**config.mk**
```make
export PLATFORM = asap7
export DESIGN_NAME = id_ex_ctrl_pipe
export DESIGN_NICKNAME = d
export VERILOG_FILES = /design/src/rtl/id_ex_ctrl_pipe.sv
export SDC_FILE = /design/constraint.sdc
export NUM_CORES = 1
export LEC_CHECK = 0
export BUFFER_PORTS_ARGS = -buffer_cell BUFx4_ASAP7_75t_R
export CAP_MARGIN = 5
export CELL_PAD_IN_SITES_DETAIL_PLACEMENT = 1
export CELL_PAD_IN_SITES_GLOBAL_PLACEMENT = 1
export CORE_MARGIN = 1
export CORE_UTILIZATION = 25
export CORNER = WC
export DETAILED_ROUTE_END_ITERATION = 10
export PLACE_DENSITY = 0.67
export REMOVE_ABC_BUFFERS = 1
export SLEW_MARGIN = 30
export SYNTH_ARGS = -nofsm -noshare
export SYNTH_HDL_FRONTEND = slang
export SYNTH_SLANG_ARGS = --single-unit
```
**constraint.sdc**
```tcl
# times in ps, capacitances in fF
create_clock -name clk -period 1520 [get_ports clk]
set_input_delay 76 -clock clk [delete_from_list [all_inputs] [get_ports clk]]
set_output_delay 76 -clock clk [all_outputs]
set_load 0.5 [all_outputs]
```
**src/rtl/id_ex_ctrl_pipe.sv**
```systemverilog
// ID/EX stage: decodes an RV32I instruction into the control bundle and registers it
// behind a valid/ready handshake with load-use interlock, flush and perf counters.
module id_ex_ctrl_pipe #(
  parameter int unsigned XLEN      = 32,
  parameter int unsigned HAZARD_EN = 1,
  parameter int unsigned CNT_W     = 16
) (
  input  logic             clk,
  input  logic             rst,
  input  logic             in_valid,
  output logic             in_ready,
  input  logic [31:0]      instr,
  input  logic [XLEN-1:0]  pc,
  input  logic             flush,
  input  logic             ex_ready,
  output logic             out_valid,
  output logic [XLEN-1:0]  out_pc,
  output logic [31:0]      out_instr,
  output logic [4:0]       out_rd,
  output logic [4:0]       out_rs1,
  output logic [4:0]       out_rs2,
  output logic             reg_write,
  output logic             operand_a,
  output logic             operand_b,
  output logic             load,
  output logic             store,
  output logic             branch,
  output logic             mem_en,
  output logic             next_sel,
  output logic [2:0]       imm_sel,
  output logic [1:0]       mem_to_reg,
  output logic [3:0]       alu_control,
  output logic             illegal,
  output logic             hazard,
  output logic [CNT_W-1:0] stall_cnt,
  output logic [CNT_W-1:0] flush_cnt
);

  localparam logic [6:0] OpR      = 7'b0110011;
  localparam logic [6:0] OpI      = 7'b0010011;
  localparam logic [6:0] OpLoad   = 7'b0000011;
  localparam logic [6:0] OpStore  = 7'b0100011;
  localparam logic [6:0] OpBranch = 7'b1100011;
  localparam logic [6:0] OpJal    = 7'b1101111;
  localparam logic [6:0] OpJalr   = 7'b1100111;
  localparam logic [6:0] OpLui    = 7'b0110111;
  localparam logic [6:0] OpAuipc  = 7'b0010111;

  localparam logic [2:0] ImmI = 3'd0;
  localparam logic [2:0] ImmS = 3'd1;
  localparam logic [2:0] ImmB = 3'd2;
  localparam logic [2:0] ImmU = 3'd3;
  localparam logic [2:0] ImmJ = 3'd4;

  localparam logic [3:0] AluAdd  = 4'b0000;
  localparam logic [3:0] AluSub  = 4'b1000;
  localparam logic [3:0] AluPass = 4'b1111;

  logic [6:0] opcode;
  logic [2:0] funct3;
  logic [4:0] in_rs1;
  logic [4:0] in_rs2;

  assign opcode = instr[6:0];
  assign funct3 = instr[14:12];
  assign in_rs1 = instr[19:15];
  assign in_rs2 = instr[24:20];

  logic       d_reg_write, d_operand_a, d_operand_b, d_load, d_store, d_branch;
  logic       d_mem_en, d_next_sel, d_illegal, d_uses_rs1, d_uses_rs2;
  logic [2:0] d_imm_sel;
  logic [1:0] d_mem_to_reg;
  logic [3:0] d_alu_control;

  always_comb begin
    d_reg_write   = 1'b0;
    d_operand_a   = 1'b0;
    d_operand_b   = 1'b0;
    d_load        = 1'b0;
    d_store       = 1'b0;
    d_branch      = 1'b0;
    d_mem_en      = 1'b0;
    d_next_sel    = 1'b0;
    d_illegal     = 1'b0;
    d_uses_rs1    = 1'b0;
    d_uses_rs2    = 1'b0;
    d_imm_sel     = ImmI;
    d_mem_to_reg  = 2'd0;
    d_alu_control = AluAdd;
    unique case (opcode)
      OpR: begin
        d_reg_write   = 1'b1;
        d_uses_rs1    = 1'b1;
        d_uses_rs2    = 1'b1;
        d_alu_control = {instr[30], funct3};
      end
      OpI: begin
        d_reg_write   = 1'b1;
        d_operand_b   = 1'b1;
        d_uses_rs1    = 1'b1;
        // instr[30] only distinguishes srai from srli; for other ops it is immediate data
        d_alu_control = (funct3 == 3'b101) ? {instr[30], funct3} : {1'b0, funct3};
      end
      OpLoad: begin
        d_reg_write  = 1'b1;
        d_operand_b  = 1'b1;
        d_load       = 1'b1;
        d_mem_en     = 1'b1;
        d_uses_rs1   = 1'b1;
        d_mem_to_reg = 2'd1;
      end
      OpStore: begin
        d_operand_b = 1'b1;
        d_store     = 1'b1;
        d_mem_en    = 1'b1;
        d_uses_rs1  = 1'b1;
        d_uses_rs2  = 1'b1;
        d_imm_sel   = ImmS;
      end
      OpBranch: begin
        d_branch      = 1'b1;
        d_uses_rs1    = 1'b1;
        d_uses_rs2    = 1'b1;
        d_imm_sel     = ImmB;
        d_alu_control = AluSub;
      end
      OpJal: begin
        d_reg_write  = 1'b1;
        d_operand_a  = 1'b1;
        d_operand_b  = 1'b1;
        d_next_sel   = 1'b1;
        d_imm_sel    = ImmJ;
        d_mem_to_reg = 2'd2;
      end
      OpJalr: begin
        d_reg_write  = 1'b1;
        d_operand_b  = 1'b1;
        d_next_sel   = 1'b1;
        d_uses_rs1   = 1'b1;
        d_mem_to_reg = 2'd2;
      end
      OpLui: begin
        d_reg_write   = 1'b1;
        d_operand_b   = 1'b1;
        d_imm_sel     = ImmU;
        d_alu_control = AluPass;
      end
      OpAuipc: begin
        d_reg_write = 1'b1;
        d_operand_a = 1'b1;
        d_operand_b = 1'b1;
        d_imm_sel   = ImmU;
      end
      default: d_illegal = 1'b1;
    endcase
  end

  logic adv;
  logic raw_hazard;

  // The held bundle is a load whose destination the incoming instruction reads.
  assign raw_hazard = out_valid && load && (out_rd != 5'd0) && in_valid &&
                      (((out_rd == in_rs1) && d_uses_rs1) || ((out_rd == in_rs2) && d_uses_rs2));
  assign hazard     = (HAZARD_EN != 0) ? raw_hazard : 1'b0;
  assign adv        = !out_valid || ex_ready;
  assign in_ready   = adv && !hazard && !flush;

  always_ff @(posedge clk or posedge rst) begin
    if (rst) begin
      out_valid   <= 1'b0;
      out_pc      <= '0;
      out_instr   <= '0;
      out_rd      <= '0;
      out_rs1     <= '0;
      out_rs2     <= '0;
      reg_write   <= 1'b0;
      operand_a   <= 1'b0;
      operand_b   <= 1'b0;
      load        <= 1'b0;
      store       <= 1'b0;
      branch      <= 1'b0;
      mem_en      <= 1'b0;
      next_sel    <= 1'b0;
      imm_sel     <= '0;
      mem_to_reg  <= '0;
      alu_control <= '0;
      illegal     <= 1'b0;
    end else if (flush || (adv && !(in_valid && in_ready))) begin
      // Flush or bubble: the stage empties and every control reads 0.
      out_valid   <= 1'b0;
      out_pc      <= '0;
      out_instr   <= '0;
      out_rd      <= '0;
      out_rs1     <= '0;
      out_rs2     <= '0;
      reg_write   <= 1'b0;
      operand_a   <= 1'b0;
      operand_b   <= 1'b0;
      load        <= 1'b0;
      store       <= 1'b0;
      branch      <= 1'b0;
      mem_en      <= 1'b0;
      next_sel    <= 1'b0;
      imm_sel     <= '0;
      mem_to_reg  <= '0;
      alu_control <= '0;
      illegal     <= 1'b0;
    end else if (adv) begin
      out_valid   <= 1'b1;
      out_pc      <= pc;
      out_instr   <= instr;
      out_rd      <= instr[11:7];
      out_rs1     <= in_rs1;
      out_rs2     <= in_rs2;
      reg_write   <= d_reg_write;
      operand_a   <= d_operand_a;
      operand_b   <= d_operand_b;
      load        <= d_load;
      store       <= d_store;
      branch      <= d_branch;
      mem_en      <= d_mem_en;
      next_sel    <= d_next_sel;
      imm_sel     <= d_imm_sel;
      mem_to_reg  <= d_mem_to_reg;
      alu_control <= d_alu_control;
      illegal     <= d_illegal;
    end
  end

  always_ff @(posedge clk or posedge rst) begin
    if (rst) begin
      stall_cnt <= '0;
      flush_cnt <= '0;
    end else begin
      if (hazard && (stall_cnt != '1)) begin
        stall_cnt <= stall_cnt + CNT_W'(1);
      end
      if (flush && (out_valid || in_valid) && (flush_cnt != '1)) begin
        flush_cnt <= flush_cnt + CNT_W'(1);
      end
    end
  end

endmodule

```
# After elaboration in Yosys (flattened, before gate mapping)
# Cells that the tools add are included.
# classes
n_reduce_logical,32
addsub,2
eq_ne,14
mux,51
# ops
op,count
$mux W32,4
$add A16 B1 Y16 const B,2
$ne A16 B16 Y1 const B,2
$mux W1,31
$mux W5,6
$eq A7 B6 Y1 const B,3
$eq A7 B7 Y1 const B,3
$pmux W4 S4,1
$eq A7 B5 Y1 const B,2
$reduce_or A7 Y1,2
$logic_and A1 B1 Y1,13
$mux W4,3
$pmux W3 S4,1
$eq A5 B5 Y1,2
$reduce_or A9 Y1,1
$reduce_or A2 Y1,4
$eq A7 B2 Y1 const B,1
$mux W3,2
$reduce_or A6 Y1,1
$reduce_bool A5 Y1,1
$logic_not A1 Y1,4
$logic_or A1 B1 Y1,4
$mux W2,2
$pmux W2 S2,1
other kinds (3),3
# totals
wordCells,119
out_inout_bits,132
input_bits,69
ff_bits,130

# Logic depth before layout (Yosys ltp)
# logic_depth
ltp_word,14
mapped_depth,9
mapped_depth_nobuf,5

# Worst setup path after synthesis
# Ideal clock, no wire load.
# synth_timing
path_kind,reg2reg
startpoint,"register, netlist name out_instr[7]"
endpoint,register out_instr[0]
period_less_slack_ps,472.1
path_slack_ps,1047.9
required_ps,1509.1
path_stages_with_launch,9
setup_ps,10.9
arrival_ps,461.2
path_buffers,3
cell_sequence,DFFASRHQNx1 -> XOR2x2 -> AND5x1 -> AO21x2 -> AOI211x1 -> BUFx6f -> BUFx6f -> AO32x1 -> BUFx3
# synth_rtl
element,line,source
"end signal, assigned",211,out_instr <= instr;
"end, declared",18,"output logic [31:0] out_instr,"

==> summary.txt <==
CTS
  • Clk slew on worst S/H paths: 22 ps
  • CTS Buffer Depth: 2
  • CTS buffer count: 17
  • Root Buffer: BUFx4
  • Sink Count: 113
  • CTS tree: built
  • H-tree depth: 4
  • Skew-Pair Late Insertion Delay: 125 ps

Worst setup path
  • CP max stage delay: 113 ps
  • Worst Path Arrival: 509 ps
  • R2R depth: 5
  • CP top delay family: simple AND/OR/NAND/NOR gates
  • CP startpoint kind: register
  • Setup Crit Path Kind: register to output pin
  • Crit-path max FO: 4
  • Crit path max-delay cell type: DFFASRHQNx1
  • Setup crit end kind: output pin
  • R2r startpoint: stall_cnt[0]$_DFFE_PP0P_
  • Reg2reg setup slack: 1012 ps
  • WP data required: 1444 ps
  • Cell Chain, Critical Path: XOR2x2 -> AND5x1 -> AO21x2 -> AND2x2 -> NOR2x1 -> BUFx4
  • Worst path bufs/invs: 1
  • FF-to-FF End: stall_cnt[2]$_DFFE_PP0P_

Timing
  • Final Hold Fails: 0
  • RSZ-0062 raised after global routing: false
  • Clock skew after layout: 7.80 ps
  • Final WS setup: 935 ps
  • Slew Limit Fails: 0
  • FMAX: 1710 MHz
  • Setup TNS: 0 ps
  • Final setup fails: 0
  • Fraction of the cycle the final worst path needs: 0.385
  • Slew @ Worst Pin: 200 ps
  • Final min period: 585 ps
  • Rel. slew slack: 0.376

Layout
  • Nets: 960
  • Fin cells: 1040
  • Number of fill cells in the layout: 1902
  • Most frequent cells in the layout: BUFx4, INVx1, DFFASRHQNx1, TIEHIx1, AO32x1
  • Share of layout cells above drive strength 1: 0.414
  • Multi-input gate area: 27.2 µm²
  • Commonest non-fill, non-tap cell in the layout: BUFx4
  • Post-layout util: 0.349
  • Syn-to-layout area delta: 38.2%
  • Sequential cell area: 42.8 µm²
  • # diodes: 0

Drt
  • Via-to-Cell Ratio: 6.27
  • Drt drc: 0
  • Via count: 6522
  • Wirelength per Cell: 2.20 µm
  • Pre-antenna DRT Iters: 4
  • Final ANT Viol Nets: 0
  • Final WL: 2280 µm
  • Initial DRC Count: 151

Synth
  • Post-synthesis simple-gate area fraction: 0.108
  • Ys async rst share: 1.00
  • Largest family of logic cells by synthesized area: buffers and inverters
  • XOR/XNOR share of the synthesized area: 0.0620
  • Main synth FF type: DFFASRHQNx1
  • Synth Warn #: 1
  • Register area share after synthesis: 0.502
  • Post-synth design cell area: 85.4 µm²
  • Instance count of the mapped netlist: 595
  • Area fraction in compound gates after synthesis: 0.149
  • Syn_area_per_cell: 0.143 µm²
  • Distinct cells, synth: 31
  • Fraction of the mapped netlist area in adder cells: 0
  • Yosys reg bits: 113

Die
  • Core Area: 338 µm²
  • Starting density of the core: 0.253
  • Site row count: 68
  • I/O Pins: 201
  • Die Area: 419 µm²
  • Die W: 20.5 µm
  • Die Span Y: 20.5 µm

Job
  • Max_cap viols: 0

Worst hold path
  • Hold Crit Endpoint: operand_a$_DFFE_PP0P_
  • HP Class: input pin to register
  • WHS Path Cells: 3
  • Hold_sp: ex_ready

Placement
  • HPWL reported at the end of detailed placement: 1660 µm
  • Setup WS pre-CTS: 970 ps
  • Inst Count DP: 932
  • Gp weighted congestion: 0.539
  • Buffers on Ports: 200

Global route
  • Global-route wire length before repair: 3460 µm
  • Largest net degree at the start of global routing: 62
  • Number of global-route vias before repair: 6428
  • All-Layer GR Usage: 0.0669
  • Grt ovf: 0

Pwr
  • Total power: 175 µW
  • Worst IR Drop VDD: 0.000536 V
  • Pleak: 1420 nW
  • PD cells: 1480 nW/µm²

Outcome
  • Status: finished clean
==> sequential cells by signal, indices dropped and copies added (netlist names) <==
register / flops
alu_control: 4
branch: 1
flush_cnt: 16
illegal: 1
imm_sel: 3
load: 1
mem_en: 1
next_sel: 1
operand_a: 1
operand_b: 1
out_instr: 32
out_pc: 32
out_valid: 1
reg_write: 1
stall_cnt: 16
store: 1
==> layout make-up <==
type	count	area share
Clock buffer	20	0.0337
Multi-Input combinational cell	235	0.231
Tie cell	113	0.0419
Sequential cell	113	0.363
Inverter	127	0.0476
Tap cell	136	0.0336
Clock inverter	12	0.0117
Timing Repair Buffer	284	0.238
==> stage by stage <==
| step | area, µm² | hold slack (ps) |
|---|---|---|
| floorplan | 80.6 | 79.4 |
| global placement | 105 | 83.3 |
| detailed placement | 106 | 84.5 |
| CTS | 116 | 1.68 |
| global route | 118 | 3.64 |
| finish | 118 | 16.1 |
==> timing repair <==
action                                 in CTS  in global routing
hold buffers                               62                  4
setup buffers                               0                  0
endpoints found under the hold margin      62                 14
resized for setup                           0                  0
==> report_power, final <==
group          internal, mW  leakage [nW]  switching, mW  total [mW]
registers            0.0516           227        0.00373      0.0556
logic                0.0221          1090         0.0160      0.0392
clock network        0.0464           102         0.0339      0.0804
==> synthesized netlist by cell type (6+ instances only) <==
| cell | n | area share |
|---|---|---|
| OR5x1 | 12 | 0.016 |
| OR4x1 | 19 | 0.023 |
| NAND2x1 | 11 | 0.011 |
| AND4x1 | 10 | 0.012 |
| OA21x2 | 9 | 0.011 |
| BUFx2 | 69 | 0.059 |
| AO21x1 | 7 | 0.0072 |
| XOR2x2 | 10 | 0.019 |
| INVx1 | 127 | 0.065 |
| BUFx3 | 45 | 0.046 |
| XNOR2x2 | 23 | 0.043 |
| AND3x1 | 6 | 0.0061 |
| DFFASRHQNx1 | 113 | 0.50 |
| OR3x1 | 10 | 0.010 |
| AO32x1 | 71 | 0.097 |
| NOR2x1 | 12 | 0.012 |
==> metal layers <==
metal	GRT usage	vias to the layer above	part of all wire	wire [µm]
M1	-	2417	-	-
M2	0.142	3613	0.38	864
M3	0.126	369	0.46	1060
M4	0.0383	123	0.11	245
M5	0.0238	0	0.051	117
M6	0	0	0	0
M7	0	-	0	0
==> cell families after synthesis <==
kind of cell,Yosys count
other cells,1
compound gates,108
flops,113
xor+xnor,33
buf+inv,246
simple gates,94
==> worst max-delay path by stage <==
stage                              start                      to  slack (ps)  cells past startpoint
5_1_grt        out_instr[11]$_DFFE_PP0P_                in_ready         909                      6
4_1_cts        out_instr[11]$_DFFE_PP0P_                in_ready         923                      6
3_3_place_gp       out_valid$_DFFE_PP0P_  out_pc[19]$_DFFE_PP0P_         974                      5
6_report       out_instr[11]$_DFFE_PP0P_                in_ready         935                      6
2_1_floorplan      out_valid$_DFFE_PP0P_  imm_sel[0]$_DFFE_PP0P_         673                      4
3_5_place_dp       out_valid$_DFFE_PP0P_  out_pc[17]$_DFFE_PP0P_         970                      5
==> worst min-delay path, stage by stage <==
cell and delay [ps]:
BUFx4 28, OR3x1 40, OAI22x1 19
Note: power is estimated with default switching activity, not from simulation.
